This design was run with a modified .lib file in place of the original IHP SG13G2 PDK's. Gate delays, capacitances and power were changed (see the excerpt below), so these are not the results of the original IHP SG13G2. The PDK's .lef, .gds and wire RC files are unchanged.

File: src/rtl/multicycle_ctrl_pkg.sv
// Shared types and constants for the multicycle sequencer.
// Latency: n/a (definitions only).
// Backpressure: n/a (definitions only).
package multicycle_ctrl_pkg;

    // State encodings are visible on state_o, so they are fixed explicitly.
    typedef enum logic [3:0] {
        FETCH    = 4'd0,
        DECODE   = 4'd1,
        EXEC_R   = 4'd2,
        EXEC_I   = 4'd3,
        MEM_ADDR = 4'd4,
        MEM_RD   = 4'd5,
        WB_MEM   = 4'd6,
        MEM_WR   = 4'd7,
        WB_ALU   = 4'd8,
        BRANCH   = 4'd9,
        FAULT    = 4'd10
    } state_t;

    // Instruction classes produced by the opcode decoder.
    typedef enum logic [2:0] {
        CLS_ALU_R,
        CLS_ALU_I,
        CLS_LOAD,
        CLS_STORE,
        CLS_BR,
        CLS_BR_COND
    } iclass_t;

    // Opcodes (instr[15:13]); branches are 1x1 (always) and 1x0 (on zero).
    localparam logic [2:0] OP_ALU_R = 3'b000;
    localparam logic [2:0] OP_ALU_I = 3'b001;
    localparam logic [2:0] OP_LDR   = 3'b010;
    localparam logic [2:0] OP_STR   = 3'b011;

    // ALU operand B select.
    localparam logic [1:0] ALUSRCB_REG  = 2'b00;
    localparam logic [1:0] ALUSRCB_IMM  = 2'b01;
    localparam logic [1:0] ALUSRCB_TWO  = 2'b10;

    localparam logic [1:0] ALUCTRL_ADD  = 2'b00;

    // Register-file read-port steering.
    localparam logic [1:0] REGSRC_PC    = 2'b01;
    localparam logic [1:0] REGSRC_RD    = 2'b10;

    // Consecutive not-ready cycles tolerated in a memory state.
    localparam int MEM_TIMEOUT_DEF = 16;

endpackage

File: src/rtl/mc_ctrl_decode.sv
// Opcode to instruction-class decoder for the multicycle sequencer.
// Latency: combinational, zero cycles.
// Backpressure: none; pure function of the opcode.
module mc_ctrl_decode
    import multicycle_ctrl_pkg::*;
(
    input  logic [2:0] op,
    output iclass_t    instrClass
);

    // Map opcode to class; op[2] marks branches, op[0] picks unconditional.
    always_comb begin
        instrClass = CLS_ALU_R;
        if (op[2]) begin
            instrClass = op[0] ? CLS_BR : CLS_BR_COND;
        end else begin
            case (op)
                OP_ALU_R: instrClass = CLS_ALU_R;
                OP_ALU_I: instrClass = CLS_ALU_I;
                OP_LDR:   instrClass = CLS_LOAD;
                OP_STR:   instrClass = CLS_STORE;
                default:  instrClass = CLS_ALU_R;
            endcase
        end
    end

endmodule

File: src/rtl/multicycle_ctrl.sv
// Multicycle FETCH/DECODE/EXEC/MEM/WB sequencer driving datapath muxes and the shared memory port.
// Latency (zero-wait memory): ALU 4, load 5, store 4, taken branch 3, not-taken branch 2 cycles.
// Backpressure: memory states stall on mem_ready; optional timeout traps to sticky FAULT.
// Optional perf counters cyc_cnt/ret_cnt are built when MCCTRL_PERF_EN is defined.
module multicycle_ctrl
    import multicycle_ctrl_pkg::*;
#(
    parameter int MEM_TIMEOUT = MEM_TIMEOUT_DEF
`ifdef MCCTRL_PERF_EN
    ,
    parameter int CNT_W = 32
`endif
) (
    input  logic        clk,
    input  logic        reset,
    input  logic [15:0] instr,
    input  logic        flag_z,
    input  logic        mem_ready,
    output logic        mem_req,
    output logic        mem_we,
    output logic        adr_src,
    output logic        ir_write,
    output logic        pc_write,
    output logic        reg_write,
    output logic [1:0]  reg_src,
    output logic        alu_src_a,
    output logic [1:0]  alu_src_b,
    output logic [1:0]  alu_ctrl,
    output logic        result_src,
    output logic        retire,
    output logic        fault,
    output logic [3:0]  state_o
`ifdef MCCTRL_PERF_EN
    ,
    output logic [CNT_W-1:0] cyc_cnt,
    output logic [CNT_W-1:0] ret_cnt
`endif
);

    // Wait counter only needs to reach MEM_TIMEOUT-1.
    localparam int TO_W = (MEM_TIMEOUT > 1) ? $clog2(MEM_TIMEOUT) : 1;
    localparam logic [TO_W-1:0] TO_LAST = TO_W'(MEM_TIMEOUT - 1);

    state_t          state;
    iclass_t         instrClass;
    logic [TO_W-1:0] waitCnt;
    logic            memState;
    logic            timeoutHit;

    // Register/immediate fields are consumed by the datapath, not here.
    logic unusedInstrBits;
    assign unusedInstrBits = ^instr[12:2];

    mc_ctrl_decode uDecode (
        .op         (instr[15:13]),
        .instrClass (instrClass)
    );

    assign memState   = (state == FETCH) || (state == MEM_RD) || (state == MEM_WR);
    assign timeoutHit = (MEM_TIMEOUT != 0) && memState && !mem_ready && (waitCnt == TO_LAST);

    // State sequencing plus the memory wait counter, which restarts whenever a wait ends.
    always_ff @(posedge clk) begin
        if (reset) begin
            state   <= FETCH;
            waitCnt <= '0;
        end else begin
            if (memState && !mem_ready) begin
                waitCnt <= waitCnt + 1'b1;
            end else begin
                waitCnt <= '0;
            end

            case (state)
                FETCH: begin
                    if (mem_ready)       state <= DECODE;
                    else if (timeoutHit) state <= FAULT;
                end
                DECODE: begin
                    case (instrClass)
                        CLS_ALU_R:   state <= EXEC_R;
                        CLS_ALU_I:   state <= EXEC_I;
                        CLS_LOAD:    state <= MEM_ADDR;
                        CLS_STORE:   state <= MEM_ADDR;
                        CLS_BR:      state <= BRANCH;
                        CLS_BR_COND: state <= flag_z ? BRANCH : FETCH;
                        default:     state <= FETCH;
                    endcase
                end
                EXEC_R, EXEC_I: state <= WB_ALU;
                MEM_ADDR: state <= (instrClass == CLS_STORE) ? MEM_WR : MEM_RD;
                MEM_RD: begin
                    if (mem_ready)       state <= WB_MEM;
                    else if (timeoutHit) state <= FAULT;
                end
                MEM_WR: begin
                    if (mem_ready)       state <= FETCH;
                    else if (timeoutHit) state <= FAULT;
                end
                WB_ALU, WB_MEM, BRANCH: state <= FETCH;
                FAULT:   state <= FAULT;
                default: state <= FETCH;
            endcase
        end
    end

    // Control outputs: Moore per state, with the FETCH strobes and DECODE/MEM_WR retire
    // following mem_ready/flag_z in the same cycle; everything is forced low during reset.
    always_comb begin
        mem_req    = 1'b0;
        mem_we     = 1'b0;
        adr_src    = 1'b0;
        ir_write   = 1'b0;
        pc_write   = 1'b0;
        reg_write  = 1'b0;
        reg_src    = 2'b00;
        alu_src_a  = 1'b0;
        alu_src_b  = ALUSRCB_REG;
        alu_ctrl   = ALUCTRL_ADD;
        result_src = 1'b0;
        retire     = 1'b0;
        fault      = 1'b0;
        state_o    = 4'd0;
        if (!reset) begin
            state_o = state;
            case (state)
                FETCH: begin
                    mem_req = 1'b1;
                    if (mem_ready) begin
                        ir_write  = 1'b1;
                        pc_write  = 1'b1;
                        alu_src_b = ALUSRCB_TWO;
                    end
                end
                DECODE: begin
                    retire = (instrClass == CLS_BR_COND) && !flag_z;
                end
                EXEC_R: begin
                    alu_src_a = 1'b1;
                    alu_ctrl  = instr[1:0];
                end
                EXEC_I, MEM_ADDR: begin
                    alu_src_a = 1'b1;
                    alu_src_b = ALUSRCB_IMM;
                end
                WB_ALU: begin
                    reg_write = 1'b1;
                    retire    = 1'b1;
                end
                MEM_RD: begin
                    mem_req = 1'b1;
                    adr_src = 1'b1;
                end
                WB_MEM: begin
                    reg_write  = 1'b1;
                    result_src = 1'b1;
                    retire     = 1'b1;
                end
                MEM_WR: begin
                    mem_req = 1'b1;
                    mem_we  = 1'b1;
                    adr_src = 1'b1;
                    reg_src = REGSRC_RD;
                    retire  = mem_ready;
                end
                BRANCH: begin
                    reg_src   = REGSRC_PC;
                    alu_src_b = ALUSRCB_IMM;
                    pc_write  = 1'b1;
                    retire    = 1'b1;
                end
                FAULT: begin
                    fault = 1'b1;
                end
                default: ;
            endcase
        end
    end

`ifdef MCCTRL_PERF_EN
    // Saturating cycle and retire counters.
    always_ff @(posedge clk) begin
        if (reset) begin
            cyc_cnt <= '0;
            ret_cnt <= '0;
        end else begin
            if ((state != FAULT) && (cyc_cnt != '1)) cyc_cnt <= cyc_cnt + 1'b1;
            if (retire && (ret_cnt != '1))           ret_cnt <= ret_cnt + 1'b1;
        end
    end
`endif

endmodule

File: config.mk
export PLATFORM = ihp-sg13g2
export DESIGN_NAME = multicycle_ctrl
export DESIGN_NICKNAME = d
export VERILOG_FILES = /design/src/rtl/multicycle_ctrl_pkg.sv /design/src/rtl/mc_ctrl_decode.sv /design/src/rtl/multicycle_ctrl.sv
export SDC_FILE = /design/constraint.sdc
export NUM_CORES = 1
export LEC_CHECK = 0
export BUFFER_PORTS_ARGS = -buffer_cell sg13g2_buf_2
export CORE_AREA = 18 18 81 84
export DETAILED_ROUTE_END_ITERATION = 10
export DIE_AREA = 0 0 99 102
export GPL_TIMING_DRIVEN = 0
export LIB_FILES = /design/modified/sg13g2_stdcell_typ_1p20V_25C.lib
export PLACE_DENSITY = 0.65
export SETUP_SLACK_MARGIN = 0.05
export SKIP_CTS_REPAIR_TIMING = 1
export SYNTH_ARGS = -nofsm -noshare
export SYNTH_HDL_FRONTEND = slang
export SYNTH_SLANG_ARGS = --single-unit
File: constraint.sdc
create_clock -name clk -period 1.5 [get_ports clk]
set_input_delay 0.15 -clock clk [delete_from_list [all_inputs] [get_ports clk]]
set_output_delay 0.15 -clock clk [all_outputs]
set_load 0.005 [all_outputs]
File: ihp-sg13g2_excerpts/config.mk
# From ihp-sg13g2/config.mk (excerpt)
# The design's config.mk overrides what is set with ?=.
export DONT_USE_CELLS += \
sg13g2_lgcp_1 \
sg13g2_sighold \
sg13g2_slgcp_1 \
sg13g2_dfrbp_2
export CORE_MARGIN ?= 17.5
export PLACE_DENSITY ?= 0.65
export MIN_ROUTING_LAYER    ?= Metal2
export MAX_ROUTING_LAYER    ?= Metal5
File: ihp-sg13g2_excerpts/tech.lef
# From ihp-sg13g2/lef/sg13g2_tech.lef (excerpt)
LAYER Metal1
  TYPE ROUTING ;
  DIRECTION HORIZONTAL ;
  PITCH 0.42 ;
  WIDTH 0.16 ;
END Metal1
LAYER Metal2
  TYPE ROUTING ;
  DIRECTION VERTICAL ;
  PITCH 0.48 ;
  WIDTH 0.20 ;
END Metal2
LAYER Metal3
  TYPE ROUTING ;
  DIRECTION HORIZONTAL ;
  PITCH 0.42 ;
  WIDTH 0.20 ;
END Metal3
LAYER Metal4
  TYPE ROUTING ;
  DIRECTION VERTICAL ;
  PITCH 0.48 ;
  WIDTH 0.20 ;
END Metal4
LAYER Metal5
  TYPE ROUTING ;
  DIRECTION HORIZONTAL ;
  PITCH 0.42 ;
  WIDTH 0.20 ;
END Metal5
# From ihp-sg13g2/lef/sg13g2_stdcell.lef (excerpt)
SITE CoreSite
  CLASS CORE ;
  SIZE 0.48 BY 3.78 ;
END CoreSite
File: ihp-sg13g2_excerpts/setRC.tcl
# From ihp-sg13g2/setRC.tcl (excerpt)
# Resistance in kohm and capacitance in pF, per um of wire. Final timing uses extracted values instead.
set_layer_rc -layer Metal2 -resistance 2.53519E-03 -capacitance 1.69121E-04
set_layer_rc -layer Metal3 -resistance 1.54329E-03 -capacitance 1.82832E-04
set_layer_rc -layer Metal4 -resistance 6.31424E-04 -capacitance 1.66454E-04
set_layer_rc -layer Metal5 -resistance 6.84051E-04 -capacitance 8.57431E-05
set_wire_rc -signal -resistance 2.07259E-03 -capacitance 1.73072E-04
set_wire_rc -clock -resistance 2.48603E-03 -capacitance 1.44812E-04
File: ihp-sg13g2_excerpts/modified/cells.lib
/* modified .lib (not the original values) */
/* Excerpt of the modified library that the flow read. It holds, for a selection of cell families,
   the type with the most instances after synthesis (run 1). Some cells of the worst setup path
   after layout (run 1) are included. Some of that path's arcs have their delay table, with only the
   index points near the path's slews and loads. The other tables are samples, cut to their first
   index points. Everything else is left out. */
/* /design/modified/sg13g2_stdcell_typ_1p20V_25C.lib (modified) */
library (sg13g2_stdcell_typ_1p20V_25C) {
  delay_model : table_lookup;
  capacitive_load_unit (1,pf);
  leakage_power_unit : "1pW";
  time_unit : "1ns";
  voltage_unit : "1V";
  input_threshold_pct_fall : 50;
  input_threshold_pct_rise : 50;
  nom_voltage : 1.2;
  output_threshold_pct_fall : 50;
  output_threshold_pct_rise : 50;
  slew_lower_threshold_pct_fall : 20;
  slew_lower_threshold_pct_rise : 20;
  slew_upper_threshold_pct_fall : 80;
  slew_upper_threshold_pct_rise : 80;
  power_lut_template (POWER_7x7ds1) {
    variable_1 : input_transition_time;
    variable_2 : total_output_net_capacitance;
  }
  lu_table_template (TIMING_DELAY_7x7ds1) {
    variable_1 : input_net_transition;
    variable_2 : total_output_net_capacitance;
  }
  power_lut_template (passive_POWER_7x1ds1) {
    variable_1 : input_transition_time;
  }
  cell (sg13g2_a21oi_1) {
    area : 9.072;
    cell_leakage_power : 171.716;
    pin (Y) {
      direction : "output";
      function : "!((A1*A2)+B1)";
      timing () {
        related_pin : "A1";
        timing_sense : negative_unate;
        timing_type : combinational;
        cell_rise (TIMING_DELAY_7x7ds1) {
          index_1 ("0.0186, 0.0966, 0.174");
          index_2 ("0.001, 0.0234");
          values ( \
            "0.0942895, 0.359193", \
            "0.146022, 0.424436", \
            "0.174341, 0.479289" \
          );
        }
      }
      internal_power () {
        related_pin : "B1";
        rise_power (POWER_7x7ds1) {
          index_1 ("0.0186, 0.0966");
          index_2 ("0.001, 0.0234, 0.039");
          values ( \
            "0.00319693, 0.00383479, 0.00377594", \
            "0.00311219, 0.00348001, 0.00354848" \
          );
        }
      }
    }
    pin (A1) {
      direction : "input";
      capacitance : 0.00430991;
    }
    pin (A2) {
      direction : "input";
      capacitance : 0.00436077;
    }
    pin (B1) {
      direction : "input";
      capacitance : 0.00411595;
    }
  }
  cell (sg13g2_and2_1) {
    area : 9.072;
    cell_leakage_power : 316.503;
    pin (X) {
      direction : "output";
      function : "(A*B)";
    }
    pin (A) {
      direction : "input";
      capacitance : 0.0030765;
    }
    pin (B) {
      direction : "input";
      capacitance : 0.00306871;
    }
  }
  cell (sg13g2_and3_1) {
    area : 12.7008;
    pin (X) {
      direction : "output";
      function : "(A*B*C)";
      timing () {
        related_pin : "B";
        timing_sense : positive_unate;
        timing_type : combinational;
        cell_rise (TIMING_DELAY_7x7ds1) {
          index_1 ("0.0186, 0.0966, 0.174");
          index_2 ("0.001, 0.0234");
          values ( \
            "0.175415, 0.308992", \
            "0.229712, 0.364565", \
            "0.270024, 0.407824" \
          );
        }
      }
    }
    pin (A) {
      direction : "input";
      capacitance : 0.00306822;
    }
    pin (B) {
      direction : "input";
      capacitance : 0.00304244;
    }
    pin (C) {
      direction : "input";
      capacitance : 0.0030522;
    }
  }
  cell (sg13g2_buf_1) {
    area : 7.2576;
    pin (X) {
      direction : "output";
      function : "A";
      timing () {
        related_pin : "A";
        timing_sense : positive_unate;
        timing_type : combinational;
        cell_rise (TIMING_DELAY_7x7ds1) {
          index_1 ("0.0186, 0.0966");
          index_2 ("0.001, 0.0234, 0.039");
          values ( \
            "0.0700783, 0.162594, 0.224036", \
            "0.116994, 0.210411, 0.271954" \
          );
        }
      }
    }
    pin (A) {
      direction : "input";
      capacitance : 0.00287451;
    }
  }
  cell (sg13g2_buf_16) {
    area : 45.36;
    pin (X) {
      direction : "output";
      function : "A";
      timing () {
        related_pin : "A";
        timing_sense : positive_unate;
        timing_type : combinational;
        cell_fall (TIMING_DELAY_7x7ds1) {
          index_1 ("0.0186, 0.0966, 0.174");
          index_2 ("0.001, 0.3744");
          values ( \
            "0.0890033, 0.18268", \
            "0.141221, 0.236722", \
            "0.175892, 0.274272" \
          );
        }
      }
    }
    pin (A) {
      direction : "input";
      capacitance : 0.0216534;
    }
  }
  cell (sg13g2_buf_2) {
    area : 9.072;
    pin (X) {
      direction : "output";
      function : "A";
      timing () {
        related_pin : "A";
        timing_sense : positive_unate;
        timing_type : combinational;
        cell_rise (TIMING_DELAY_7x7ds1) {
          index_1 ("0.0186, 0.0966");
          index_2 ("0.001, 0.0468");
          values ( \
            "0.0790563, 0.177945", \
            "0.131847, 0.232259" \
          );
        }
      }
    }
    pin (A) {
      direction : "input";
      capacitance : 0.00332646;
    }
  }
  cell (sg13g2_buf_8) {
    area : 23.5872;
    cell_leakage_power : 1669.38;
    pin (X) {
      direction : "output";
      function : "A";
      timing () {
        related_pin : "A";
        timing_sense : positive_unate;
        timing_type : combinational;
        cell_fall (TIMING_DELAY_7x7ds1) {
          index_1 ("0.0186, 0.0966");
          index_2 ("0.001, 0.1872");
          values ( \
            "0.0888875, 0.181303", \
            "0.141279, 0.235401" \
          );
        }
      }
    }
    pin (A) {
      direction : "input";
      capacitance : 0.0108785;
    }
  }
  cell (sg13g2_dfrbpq_1) {
    area : 48.9888;
    cell_leakage_power : 602.409;
    pin (Q) {
      direction : "output";
      function : "IQ";
    }
    pin (CLK) {
      direction : "input";
      capacitance : 0.0034344;
      internal_power () {
        rise_power (passive_POWER_7x1ds1) {
          index_1 ("0.0186, 0.0966");
          values ( \
            "0.0107154, 0.0103407" \
          );
        }
      }
    }
    pin (D) {
      direction : "input";
      capacitance : 0.00176033;
    }
    pin (RESET_B) {
      direction : "input";
      capacitance : 0.00630746;
    }
    ff (IQ,IQN) {
      clear : "RESET_B'";
      clocked_on : "CLK";
      next_state : "D";
    }
  }
  cell (sg13g2_dfrbpq_2) {
    area : 50.8032;
    pin (Q) {
      direction : "output";
      function : "IQ";
      timing () {
        related_pin : "CLK";
        timing_sense : non_unate;
        timing_type : rising_edge;
        cell_fall (TIMING_DELAY_7x7ds1) {
          index_1 ("0.0186, 0.0966, 0.174");
          index_2 ("0.001, 0.0468, 0.078");
          values ( \
            "0.248526, 0.341462, 0.3937", \
            "0.304516, 0.397344, 0.449639", \
            "0.342235, 0.435056, 0.487357" \
          );
        }
      }
    }
    pin (CLK) {
      direction : "input";
      capacitance : 0.00344603;
    }
    pin (D) {
      direction : "input";
      capacitance : 0.00176487;
    }
    pin (RESET_B) {
      direction : "input";
      capacitance : 0.00636209;
    }
    ff (IQ,IQN) {
      clear : "RESET_B'";
      clocked_on : "CLK";
      next_state : "D";
    }
  }
  cell (sg13g2_inv_1) {
    area : 5.4432;
    cell_leakage_power : 129.787;
    pin (Y) {
      direction : "output";
      function : "!(A)";
      timing () {
        related_pin : "A";
        timing_sense : negative_unate;
        timing_type : combinational;
        cell_rise (TIMING_DELAY_7x7ds1) {
          index_1 ("0.0186, 0.0966, 0.174");
          index_2 ("0.001, 0.0234");
          values ( \
            "0.0220042, 0.0908397", \
            "0.0426217, 0.136296", \
            "0.0529215, 0.172302" \
          );
        }
      }
    }
    pin (A) {
      direction : "input";
      capacitance : 0.00392841;
    }
  }
  cell (sg13g2_mux2_2) {
    area : 19.9584;
    cell_leakage_power : 364.965;
    pin (X) {
      direction : "output";
      function : "(!S*A0)+(S*A1)";
      timing () {
        related_pin : "A0";
        timing_sense : positive_unate;
        timing_type : combinational;
        cell_rise (TIMING_DELAY_7x7ds1) {
          index_1 ("0.0186, 0.0966, 0.174");
          index_2 ("0.001, 0.0468");
          values ( \
            "0.111614, 0.208025", \
            "0.158334, 0.2553", \
            "0.192276, 0.291277" \
          );
        }
      }
    }
    pin (A0) {
      direction : "input";
      capacitance : 0.00393635;
    }
    pin (A1) {
      direction : "input";
      capacitance : 0.00408288;
    }
    pin (S) {
      direction : "input";
      capacitance : 0.0071599;
    }
  }
  cell (sg13g2_nand2_1) {
    area : 7.2576;
    cell_leakage_power : 157.616;
    pin (Y) {
      direction : "output";
      function : "!(A*B)";
      timing () {
        related_pin : "A";
        timing_sense : negative_unate;
        timing_type : combinational;
        cell_rise (TIMING_DELAY_7x7ds1) {
          index_1 ("0.0186, 0.0966, 0.174");
          index_2 ("0.001, 0.0234");
          values ( \
            "0.0408924, 0.156349", \
            "0.0786701, 0.233123", \
            "0.0975227, 0.293954" \
          );
        }
      }
    }
    pin (A) {
      direction : "input";
      capacitance : 0.00300137;
    }
    pin (B) {
      direction : "input";
      capacitance : 0.00309724;
    }
  }
  cell (sg13g2_nor2_1) {
    area : 7.2576;
    cell_leakage_power : 128.531;
    pin (Y) {
      direction : "output";
      function : "!(A+B)";
      internal_power () {
        related_pin : "B";
        rise_power (POWER_7x7ds1) {
          index_1 ("0.0186, 0.0966");
          index_2 ("0.001, 0.0234, 0.039");
          values ( \
            "0.00347819, 0.00412875, 0.00413265", \
            "0.0033483, 0.00373434, 0.00378965" \
          );
        }
      }
    }
    pin (A) {
      direction : "input";
      capacitance : 0.003588;
    }
    pin (B) {
      direction : "input";
      capacitance : 0.00344449;
    }
  }
  cell (sg13g2_nor3_2) {
    area : 16.3296;
    pin (Y) {
      direction : "output";
      function : "!(A+B+C)";
      timing () {
        related_pin : "B";
        timing_sense : negative_unate;
        timing_type : combinational;
        cell_rise (TIMING_DELAY_7x7ds1) {
          index_1 ("0.0186, 0.0966, 0.174");
          index_2 ("0.001, 0.0468, 0.078");
          values ( \
            "0.0679324, 0.282865, 0.426977", \
            "0.0937058, 0.313412, 0.458094", \
            "0.108995, 0.340909, 0.485866" \
          );
        }
      }
    }
    pin (A) {
      direction : "input";
      capacitance : 0.00679643;
    }
    pin (B) {
      direction : "input";
      capacitance : 0.00678712;
    }
    pin (C) {
      direction : "input";
      capacitance : 0.00657478;
    }
  }
  cell (sg13g2_o21ai_1) {
    area : 9.072;
    cell_leakage_power : 265.944;
    pin (Y) {
      direction : "output";
      function : "!((A1+A2)*B1)";
      timing () {
        related_pin : "A1";
        timing_sense : negative_unate;
        timing_type : combinational;
        cell_rise (TIMING_DELAY_7x7ds1) {
          index_1 ("0.0186, 0.0966, 0.174");
          index_2 ("0.001, 0.0234");
          values ( \
            "0.129004, 0.4316", \
            "0.184022, 0.494142", \
            "0.219796, 0.547666" \
          );
        }
      }
    }
    pin (A1) {
      direction : "input";
      capacitance : 0.00448416;
    }
    pin (A2) {
      direction : "input";
      capacitance : 0.004443;
    }
    pin (B1) {
      direction : "input";
      capacitance : 0.00426881;
    }
  }
  cell (sg13g2_or2_1) {
    area : 9.072;
    cell_leakage_power : 165.449;
    pin (X) {
      direction : "output";
      function : "(A+B)";
      timing () {
        related_pin : "A";
        timing_sense : positive_unate;
        timing_type : combinational;
        cell_rise (TIMING_DELAY_7x7ds1) {
          index_1 ("0.0186, 0.0966");
          index_2 ("0.001, 0.0234");
          values ( \
            "0.0963871, 0.209203", \
            "0.159937, 0.273648" \
          );
        }
      }
    }
    pin (A) {
      direction : "input";
      capacitance : 0.00251812;
    }
    pin (B) {
      direction : "input";
      capacitance : 0.00234306;
    }
  }
  cell (sg13g2_tiehi) {
    area : 7.2576;
    cell_leakage_power : 102.196;
    pin (L_HI) {
      direction : "output";
      function : "1";
    }
  }
  cell (sg13g2_xor2_1) {
    area : 14.5152;
    cell_leakage_power : 256.896;
    pin (X) {
      direction : "output";
      function : "(A^B)";
      timing () {
        related_pin : "A";
        timing_sense : non_unate;
        timing_type : combinational;
        cell_rise (TIMING_DELAY_7x7ds1) {
          index_1 ("0.0186, 0.0966");
          index_2 ("0.001, 0.0234, 0.039");
          values ( \
            "0.101009, 0.327947, 0.483377", \
            "0.150224, 0.384879, 0.540814" \
          );
        }
      }
    }
    pin (A) {
      direction : "input";
      capacitance : 0.00758376;
    }
    pin (B) {
      direction : "input";
      capacitance : 0.00677901;
    }
  }
}
Results with the modified .lib:
### Use of the excerpt's cells after synthesis (run 1)

Cells by type
* nor2_1: number 16, total area 116.1 um^2
* dfrbpq_1: number 8, total area 391.9 um^2
* a21oi_1: number 8, total area 72.6 um^2
* nand2_1: number 8, total area 58.1 um^2
* o21ai_1: number 7, total area 63.5 um^2
* buf_8: number 3, total area 70.8 um^2
* inv_1: number 3, total area 16.3 um^2
* xor2_1: number 2, total area 29.0 um^2
* and2_1: number 2, total area 18.1 um^2
* buf_2: number 2, total area 18.1 um^2
* or2_1: number 2, total area 18.1 um^2
* buf_1: number 2, total area 14.5 um^2
* mux2_2: number 1, total area 20.0 um^2
* nor3_2: number 1, total area 16.3 um^2
* and3_1: number 1, total area 12.7 um^2
* tiehi: number 1, total area 7.3 um^2
* types not in the excerpt (16): number 44, total area 477.1 um^2
* total: number 111, total area 1420.6 um^2

### Slew, load and delay along the final worst setup path (run 1)

Extracted parasitics: loads include the wires, and delays are computed at the effective capacitance, not at the whole load.

* path type: register -> output
* clock arrival at the launching flip-flop: 0.2357 ns

Arcs
* dfrbpq_2: timing arc CLK->Q, transitions rise->fall, wire delay to the input 0.0000 ns, input slew 0.0798 ns, fanout 1, load 0.0131 pF, arc delay 0.3169 ns
* buf_8: timing arc A->X, transitions fall->fall, wire delay to the input 0.0002 ns, input slew 0.0496 ns, fanout 2, load 0.0303 pF, arc delay 0.1242 ns
* buf_16: timing arc A->X, transitions fall->fall, wire delay to the input 0.0006 ns, input slew 0.0383 ns, fanout 5, load 0.0533 pF, arc delay 0.1148 ns
* buf_16: timing arc A->X, transitions fall->fall, wire delay to the input 0.0026 ns, input slew 0.0367 ns, fanout 2, load 0.0297 pF, arc delay 0.1083 ns
* buf_16: timing arc A->X, transitions fall->fall, wire delay to the input 0.0006 ns, input slew 0.0310 ns, fanout 7, load 0.0486 pF, arc delay 0.1091 ns
* nor3_2: timing arc B->Y, transitions fall->rise, wire delay to the input 0.0009 ns, input slew 0.0352 ns, fanout 2, load 0.0078 pF, arc delay 0.1056 ns
* and3_1: timing arc B->X, transitions rise->rise, wire delay to the input 0.0001 ns, input slew 0.0958 ns, fanout 2, load 0.0073 pF, arc delay 0.2671 ns
* buf_1: timing arc A->X, transitions rise->rise, wire delay to the input 0.0000 ns, input slew 0.0935 ns, fanout 1, load 0.0039 pF, arc delay 0.1273 ns
* buf_2: timing arc A->X, transitions rise->rise, wire delay to the input 0.0000 ns, input slew 0.0402 ns, fanout 1, load 0.0077 pF, arc delay 0.1082 ns

* data arrival time: 1.6223 ns
* required time: 1.3500 ns
* setup slack: -0.2723 ns

Results with the modified .lib:
==> results_dict.tcl, run 1 <==
set metrics [dict create \
    synthMuxAreaShare 0.0268 \
    crit_required_ns 1.35 \
    dpl_cell_area_um2 1790 \
    die_h_um 102 \
    hold_path.class "in -> reg" \
    max_freq_mhz 564 \
    crit_arrival_ns 1.62 \
    hold_violations 0 \
    num_rows 17 \
    maxCapViolCount 0 \
    wl_um 3980 \
    fin_crit_ns 1.77 \
    syn_avg_cell_area_um2 12.8 \
    setup_ws_ns -0.272 \
    final_layout_size_suffix_gt1_frac 0.480 \
    tap-cell-count 0 \
    slowest_stage "dfrbpq_2" \
    clock_path_buffers 2 \
    root_buffer "buf_2" \
    grt_max_degree 9 \
    synth_simple_gate_area_frac 0.425 \
    syn_inst 111 \
    netSwitchingFraction 0.240 \
    diodes 0 \
    hold_ws_ns 0.246 \
    grt_pass1_vias 865 \
    clkTransAtPathRegs_ns 0.08 \
    p_comb_frac 0.466 \
    final_common_cell "buf_2" \
    cts_buffers 3 \
    synth_area_um2 1420 \
    synth-seq-area-share 0.276 \
    crit_path_start_kind "flop" \
    rsz0062_at_grt "true" \
    finalNonFillerCells 179 \
    synth_top_area_cell "dfrbpq_1" \
    cts_max_level 1 \
    drv_fanout 0 \
    core_area_um2 4010 \
    ir_drop_mv 2.46 \
    syn2layout_area_growth_pct 64.6 \
    power.density_nw_per_um2 350 \
    path_cells "buf_8 > buf_16 > buf_16 > buf_16 > nor3_2 > and3_1 > buf_1 > buf_2" \
    end_kind "output pin" \
    clk_latency_ns 0.24 \
    io_buffers 28 \
    post-place-cells 154 \
    synth_comb_area_leader "simple AND/OR/NAND/NOR gates" \
    cts_sinks 8 \
    synth_top_area_share 0.276 \
    die_w_um 99 \
    drv_slew 0 \
    design_area_um2 2340 \
    run_status "complete, but fails checks" \
    synth_xor_area_frac 0.0307 \
    wl_per_cell_um 22.2 \
    slowest_delay_ns 0.32 \
    gr-total-overflow 0 \
    internal-power_mw 0.623 \
    path_common_cell "buf_16" \
    fin_nets 200 \
    yosys_register_bits 8 \
    final_cell_mix "41 x buf_2, 16 x buf_1, 10 x nor2_1" \
    ios 40 \
    vias 969 \
    synth_warnings 1 \
    ant_nets 0 \
    p_switching_mw 0.196 \
    metal3WireLength_um 1540 \
    place_hpwl_um 2720 \
    synth.area.top_cells "dfrbpq_1 28%, nor2_1 8.2%, nor2b_1 5.7%, a21oi_1 5.1%, nor3_1 5.1%" \
    die_area_um2 10100 \
    initial_utilization 0.354 \
    grt_pass1_wl_um 5300 \
    seqPwrFrac 0.374 \
    setup_viol 21 \
    antenna_found_initial 0 \
    wl_metal2_um 2320 \
    power_mw 0.819 \
    clkPwrFrac 0.160 \
    cts_tree "done" \
    grt_use_total 0.0468 \
    power_leakage_nw 233 \
    synth_compound_area_frac 0.131 \
    slew_headroom 0.878 \
    wl_metal4_um 125 \
    crit_type "reg -> out" \
    final.period_utilization 1.18 \
    place_congestion 0.470 \
    synth_cell_type_count 32 \
    drc 0 \
    tns_ns -3.21 \
    skew_ns 0.00925 \
    via_per_inst 5.41 \
    initialDrtViolationCount 93 \
    crit_fanout 7 \
    worst_pin_slew_ns 0.307 \
    violations "setup timing" \
    dr.pass1.iters 4 \
]
worst max-delay path: cells and delay by family (launching register included):
kind	cells	cell delay [ns]
simple gates	2	0.38
flops	1	0.32
buf+inv	6	0.69
power by group through the flow:
stage / registers, mW / clock network, mW / logic [mW]
2_1_floorplan: 0.309 / 0 / 0.145
3_3_place_gp: 0.311 / 0 / 0.205
3_5_place_dp: 0.312 / 0 / 0.216
4_1_cts: 0.306 / 0.133 / 0.217
5_1_grt: 0.306 / 0.149 / 0.402
6_report: 0.307 / 0.131 / 0.382
state kept, by name (all words and copies together) (netlist names):
name	count
state	4
waitCnt	4
routing by layer:
metal / part of all wire / global-route usage / vias up
Metal1: - / - / 507
Metal2: 0.58 / 0.124 / 441
Metal3: 0.39 / 0.0687 / 21
Metal4: 0.031 / 0 / 0
Metal5: 0 / 0 / -
cells in the mapped netlist:
library cell,instances
xor2_1,2
a21oi_1,8
nand2b_1,4
nor2b_1,9
nor4_1,4
inv_1,3
nand2b_2,3
dfrbpq_1,8
and3_1,1
mux2_2,1
mux2_1,1
buf_8,3
nor3_2,1
buf_1,2
buf_2,2
o21ai_1,7
nand2_2,1
nor2_1,16
xnor2_1,1
nand3b_1,2
and2_1,2
nand4_1,1
nor3_1,8
a221oi_1,1
nor2b_2,1
or2_1,2
nand3_1,3
nand2_1,8
buf_4,2
a21oi_2,1
tiehi,1
a22oi_1,2
through the flow:
stage | utilization | worst slack (ns)
2_1_floorplan | - | 0.110
3_3_place_gp | 0.431 | -0.152
3_5_place_dp | 0.445 | -0.538
4_1_cts | 0.454 | -0.831
5_1_grt | 0.583 | -0.407
6_report | 0.583 | -0.272
logic make-up after synthesis:
group	count (synthesis)
mux	2
flops	8
compound gates	19
simple gates	66
xor+xnor	3
buf+inv	12
other cells	1
final timing paths:
check                           to  slack (ns)  cells after the start                  start
min            state[3]$_SDFF_PP0_        0.25                      3                  reset
max reg2reg    state[1]$_SDFF_PP0_       -0.17                      7    state[3]$_SDFF_PP0_
min reg2reg  waitCnt[0]$_SDFF_PP0_        0.51                      1  waitCnt[0]$_SDFF_PP0_
max                   alu_src_b[1]       -0.27                      8    state[3]$_SDFF_PP0_
final cells by class:
type	count	area, um^2
multi-input combinational	90	971
tie	8	58.1
fill	228	1670
timing repair buffer	58	697
inverter	3	16.3
sequential	8	399
clock buffer	4	34.5
buffer	8	163
No activity file was read; power rests on OpenSTA's default activity.
==> run 2: changes to the inputs <==
--- a/config.mk
+++ b/config.mk
@@ -5,13 +5,13 @@
 export SDC_FILE = /design/constraint.sdc
 export NUM_CORES = 1
 export LEC_CHECK = 0
+export ABC_AREA = 1
 export BUFFER_PORTS_ARGS = -buffer_cell sg13g2_buf_2
 export CORE_AREA = 18 18 81 84
 export DETAILED_ROUTE_END_ITERATION = 10
 export DIE_AREA = 0 0 99 102
 export GPL_TIMING_DRIVEN = 0
 export LIB_FILES = /design/modified/sg13g2_stdcell_typ_1p20V_25C.lib
-export PLACE_DENSITY = 0.65
 export SETUP_SLACK_MARGIN = 0.05
 export SKIP_CTS_REPAIR_TIMING = 1
 export SYNTH_ARGS = -nofsm -noshare
Results with the modified .lib:
==> run 2 against run 1 <==
Against the previous run: the flow still finishes with violations (setup timing); cell count is 0.56% higher; total power fell by 14%; critical path depth down 1; critical path type unchanged; global-route usage down 0.25 points; largest power group is now registers.
==> results_dict.tcl, run 2 <==
set metrics [dict create \
    run_status "complete, but fails checks" \
    violations "setup timing" \
    end_kind "output pin" \
    synthFlopType "dfrbpq_1" \
    slowest_delay_ns 0.39 \
    final_common_cell "buf_2" \
    synth_top_area_share 0.285 \
    grt_pass1_vias 856 \
    ios 40 \
    slowest_stage "dfrbpq_2" \
    syn2layout_area_growth_pct 40.2 \
    slew_headroom 0.902 \
    root_buffer "buf_2" \
    crit_arrival_ns 1.47 \
    antenna_found_initial 0 \
    die_w_um 99 \
    ant_nets 0 \
    grt_max_degree 9 \
    rrSetupSlack_ns 0.01 \
    place_congestion 0.529 \
    crit_required_ns 1.35 \
    drv_fanout 0 \
    cts_buffers 3 \
    hold_path.class "in -> reg" \
    n_fill_cell 271 \
    power_leakage_nw 240 \
    fin_nets 202 \
    final_cell_mix "33 x buf_2, 26 x nor2_1, 19 x inv_1, 19 x buf_1, 13 x nor3_1" \
    final.period_utilization 1.08 \
    ir_drop_mv 2.17 \
    yosys_register_bits 8 \
    holdPathEnd "state[0]$_SDFF_PP0_" \
    power.density_nw_per_um2 366 \
    wl_um 3460 \
    skew_ns 0.00196 \
    io_buffers 27 \
    synth_warnings 1 \
    vias 918 \
    min-delay-start "reset" \
    drv_slew 0 \
    dpl_cell_area_um2 1690 \
    grt_use_total 0.0443 \
    die_area_um2 10100 \
    maxCapViolCount 0 \
    synth_cell_type_count 18 \
    hold_ws_ns 0.198 \
    gr-total-overflow 0 \
    synth.most_common_cell "nor2_1" \
    cts_tree "done" \
    wl_per_cell_um 19.2 \
    clock_path_buffers 2 \
    crit_type "reg -> out" \
    cts_sinks 8 \
    fin_util 0.481 \
    clkTransAtPathRegs_ns 0.07 \
    preCtsSetupSlack_ns 0.0527 \
    worst_pin_slew_ns 0.244 \
    initial_utilization 0.343 \
    path_cells "inv_4 > nor3_2 > nand2_2 > nor2_2 > nor4_2 > nor2_1 > buf_2" \
    reg2reg_depth 8 \
    crit_fanout 5 \
    dr.pass1.iters 4 \
    max_freq_mhz 616 \
    synth_area_um2 1380 \
    via_per_inst 5.10 \
    core_area_um2 4010 \
    setup_ws_ns -0.123 \
    crit_path_start_kind "flop" \
    r2r_start "state[2]$_SDFF_PP0_" \
    power_mw 0.706 \
    diodes 0 \
    yosys-top-cells-count "28 x nor2_1, 22 x inv_1, 16 x nor3_1" \
    tap-cell-count 0 \
    syn_avg_cell_area_um2 11.1 \
    min_path_cells 3 \
    reg2reg_to "state[2]$_SDFF_PP0_" \
    place_hpwl_um 2610 \
    drc 0 \
    setup_viol 5 \
    design_area_um2 1930 \
    num_rows 17 \
    largestRegisters "state (4), waitCnt (4)" \
    syn_inst 124 \
    die_h_um 102 \
    synth_top_area_cell "dfrbpq_1" \
    finalNonFillerCells 180 \
    synth.area.top_cells "dfrbpq_1 28%, nor2_1 15%, nor3_1 11%, inv_1 8.7%, nor2_2 7.9%" \
    rsz0062_at_grt "true" \
    hold_violations 0 \
    final_layout_size_suffix_gt1_frac 0.439 \
    fin_crit_ns 1.62 \
    post-place-cells 160 \
    tns_ns -0.292 \
    clk_latency_ns 0.23 \
    cts_max_level 1 \
    synth-seq-area-share 0.285 \
    grt_pass1_wl_um 4980 \
    initialDrtViolationCount 67 \
]
run 2: power by group:
group | internal, mW | switching, mW
Sequential | 0.300 | 0.0174
Combinational | 0.148 | 0.125
Clock | 0.0675 | 0.0485
Total | 0.515 | 0.191
run 2: worst max path at each step:
stage,cells past startpoint,endpoint,slack [ns],startpoint
after floorplan,9,state[2]$_SDFF_PP0_,0.25,state[0]$_SDFF_PP0_
after global placement,6,retire,0.08,state[0]$_SDFF_PP0_
after detailed placement,6,retire,0.05,state[0]$_SDFF_PP0_
after CTS,6,retire,-0.24,state[0]$_SDFF_PP0_
after global routing,7,retire,-0.23,state[0]$_SDFF_PP0_
final,7,retire,-0.12,state[0]$_SDFF_PP0_
run 2: cells by family (layout without fill, tap and decap cells):
kind of cell / count (synthesis) / count (layout) / synth area share
AOI/OAI and AO/OA: 3 / 3 / 0.0211
and+or+nand+nor: 80 / 80 / 0.541
DFF: 8 / 8 / 0.285
other: 1 / 8 / 0.00528
buffers and inverters: 32 / 81 / 0.148
run 2: cell type report:
cell class	count	area, um^2	share of cell area
multi-input cells	83	844	0.437
flip-flops and latches	8	399	0.207
repair buffers	46	388	0.201
inverters	28	176	0.0913
tie cells	8	58.1	0.0301
plain buffers	4	36.3	0.0188
clock buffers	3	27.2	0.0141
run 2: per-layer routing:
| metal | part of all wire | vias to the layer above | global-route usage | wire, um |
|---|---|---|---|---|
| Metal1 | - | 491 | - | - |
| Metal2 | 0.54 | 404 | 0.108 | 1870 |
| Metal3 | 0.43 | 23 | 0.0725 | 1470 |
| Metal4 | 0.031 | 0 | 0 | 108 |
| Metal5 | 0 | - | 0 | 0 |
run 2: critical path, delay by kind of cell, from the launching register on:
| kind | cells | cell delay [ns] |
|---|---|---|
| flops | 1 | 0.39 |
| buf+inv | 2 | 0.21 |
| simple gates | 5 | 0.65 |
==> run 3: changes to the inputs <==
--- a/config.mk
+++ b/config.mk
@@ -12,8 +12,10 @@
 export DIE_AREA = 0 0 99 102
 export GPL_TIMING_DRIVEN = 0
 export LIB_FILES = /design/modified/sg13g2_stdcell_typ_1p20V_25C.lib
+export PLACE_DENSITY = 0.67
 export SETUP_SLACK_MARGIN = 0.05
 export SKIP_CTS_REPAIR_TIMING = 1
 export SYNTH_ARGS = -nofsm -noshare
 export SYNTH_HDL_FRONTEND = slang
+export SYNTH_HIERARCHICAL = 1
 export SYNTH_SLANG_ARGS = --single-unit
Results with the modified .lib:
==> run 3 against run 2 <==
Against the previous run: the run still ends with setup timing unresolved; clock-buffer cell count unchanged; synthesized cell count grew 14%; routed wire length rose by 3.2%; critical path type unchanged; highest routed layer unchanged.
==> results_dict.tcl, run 3 <==
set metrics [dict create \
    power_leakage_nw 218 \
    cp_num_buf_inv 5 \
    die_area_um2 10100 \
    synth_cell_type_count 16 \
    syn_avg_cell_area_um2 10.6 \
    synth-seq-area-share 0.263 \
    path_common_cell "nor2_1" \
    slew_headroom 0.880 \
    hold_violations 0 \
    largestRegisters "state (4), waitCnt (4)" \
    cts_tree "done" \
    worst_pin_slew_ns 0.300 \
    place_hpwl_um 2750 \
    grt_use_total 0.0460 \
    drv_fanout 0 \
    clock_path_buffers 2 \
    clk_latency_ns 0.23 \
    cts_buffers 3 \
    preCtsSetupSlack_ns -0.0171 \
    maxCapViolCount 0 \
    cts_max_level 1 \
    synth_top_area_cell "dfrbpq_1" \
    grt_max_degree 9 \
    synth.area.top_cells "dfrbpq_1 26%, nor2_1 20%, nor3_1 12%, inv_1 9.1%, nor2b_1 7.3%" \
    synth.most_common_cell "nor2_1" \
    io_buffers 28 \
    final_layout_size_suffix_gt1_frac 0.431 \
    power.density_nw_per_um2 302 \
    n_fill_cell 264 \
    yosys_register_bits 8 \
    fin_crit_ns 1.58 \
    syn_inst 141 \
    final.period_utilization 1.05 \
    place_congestion 0.436 \
    crit_type "reg -> out" \
    violations "setup timing" \
    synthFlopType "dfrbpq_1" \
    slowest_stage "dfrbpq_2" \
    vias 975 \
    end_kind "output pin" \
    rsz0062_at_grt "true" \
    num_rows 17 \
    crit_arrival_ns 1.43 \
    core_area_um2 4010 \
    slowest_delay_ns 0.37 \
    path_cells "buf_1 > nor2_2 > inv_2 > nor2_1 > nor2_2 > inv_2 > nor3_2 > nor2_1 > nor2_1 > inv_1 > buf_2" \
    wl_um 3570 \
    grt_pass1_vias 918 \
    drv_slew 0 \
    skew_ns 0.00301 \
    root_buffer "buf_2" \
    antenna_found_initial 0 \
    synth_top_area_share 0.263 \
    run_status "complete, but fails checks" \
    crit_path_start_kind "flop" \
    hold_path.class "in -> reg" \
    dr.pass1.iters 4 \
    crit_fanout 5 \
    hold_ws_ns 0.297 \
    grt_pass1_wl_um 5290 \
    cts_sinks 8 \
    setup_ws_ns -0.0785 \
    ant_nets 0 \
    tap-cell-count 0 \
    die_w_um 99 \
    tns_ns -0.181 \
    ir_drop_mv 1.26 \
    initial_utilization 0.371 \
    power_mw 0.644 \
    max_freq_mhz 634 \
    ios 40 \
    clkTransAtPathRegs_ns 0.07 \
    crit_required_ns 1.35 \
    synth_area_um2 1490 \
    wl_per_cell_um 17.7 \
    final_cell_mix "34 x nor2_1, 34 x buf_2, 24 x buf_1" \
    fin_nets 224 \
    initialDrtViolationCount 70 \
    cp_top_family "simple AND/OR/NAND/NOR gates" \
    synth_warnings 4 \
    diodes 0 \
    die_h_um 102 \
    yosys-top-cells-count "40 x nor2_1, 25 x inv_1, 19 x nor3_1" \
    gr-total-overflow 0 \
    drc 0 \
    syn2layout_area_growth_pct 43.2 \
    setup_viol 5 \
    via_per_inst 4.83 \
]
run 3: cell types whose count changed after synthesis, moves of 2 or more:
cell     previous run  this run
nor2_1             28        40
nor2b_1             7        12
inv_1              22        25
inv_2               5         8
nor2_2             10         7
nor3_1             16        19
a21oi_1             2         0
nand2_1             4         2
run 3: path summary, 6_finish.rpt:
kind	startpoint	slack (ns)	endpoint	depth (start not counted)
hold / removal	mem_ready	0.30	waitCnt[0]$_SDFF_PP0_	4
setup / recovery	state[0]$_SDFF_PP0_	-0.08	retire	11
setup reg to reg	state[0]$_SDFF_PP0_	-0.05	state[0]$_SDFF_PP0_	10
hold reg to reg	waitCnt[0]$_SDFF_PP0_	0.44	waitCnt[0]$_SDFF_PP0_	1
run 3: final cells by class:
type / instances / area, um^2 / area share
Sequential cell: 8 / 399 / 0.187
Inverter: 35 / 220 / 0.103
Multi-Input combinational cell: 93 / 971 / 0.456
Tie cell: 8 / 58.1 / 0.0273
Timing Repair Buffer: 52 / 434 / 0.204
Buffer: 3 / 21.8 / 0.0102
Clock buffer: 3 / 27.2 / 0.0128
run 3: logic make-up after synthesis:
logic type	Yosys count	share of synthesized area
DFF	8	0.263
other	1	0.00488
and+or+nand+nor	93	0.567
buffers and inverters	39	0.165
run 3: report_power, final:
part           switching, mW  total, mW  internal (mW)
registers             0.0111      0.304          0.293
logic                  0.104      0.224          0.119
clock network         0.0486      0.116         0.0675
total                  0.164      0.644          0.480
run 3: metrics by stage:
step                      cell area (um^2)  utilization  instances
after CTS                             1830        0.456        180
final                                 2130        0.531        202
after detailed placement              1800        0.449        177
after floorplan                       1540            -        148
after global routing                  2130        0.531        202
after global placement                1790        0.447        176
run 3: tightest hold or removal path, stage by stage:
cell	delay [ns]
buf_2	0.16
nor3_2	0.08
inv_2	0.06
nor2_1	0.04
run 3: metal layers:
metal   wire (um)  track usage
Metal5          0            0
Metal4         62            0
Metal3       1220       0.0635
Metal2       2280        0.127
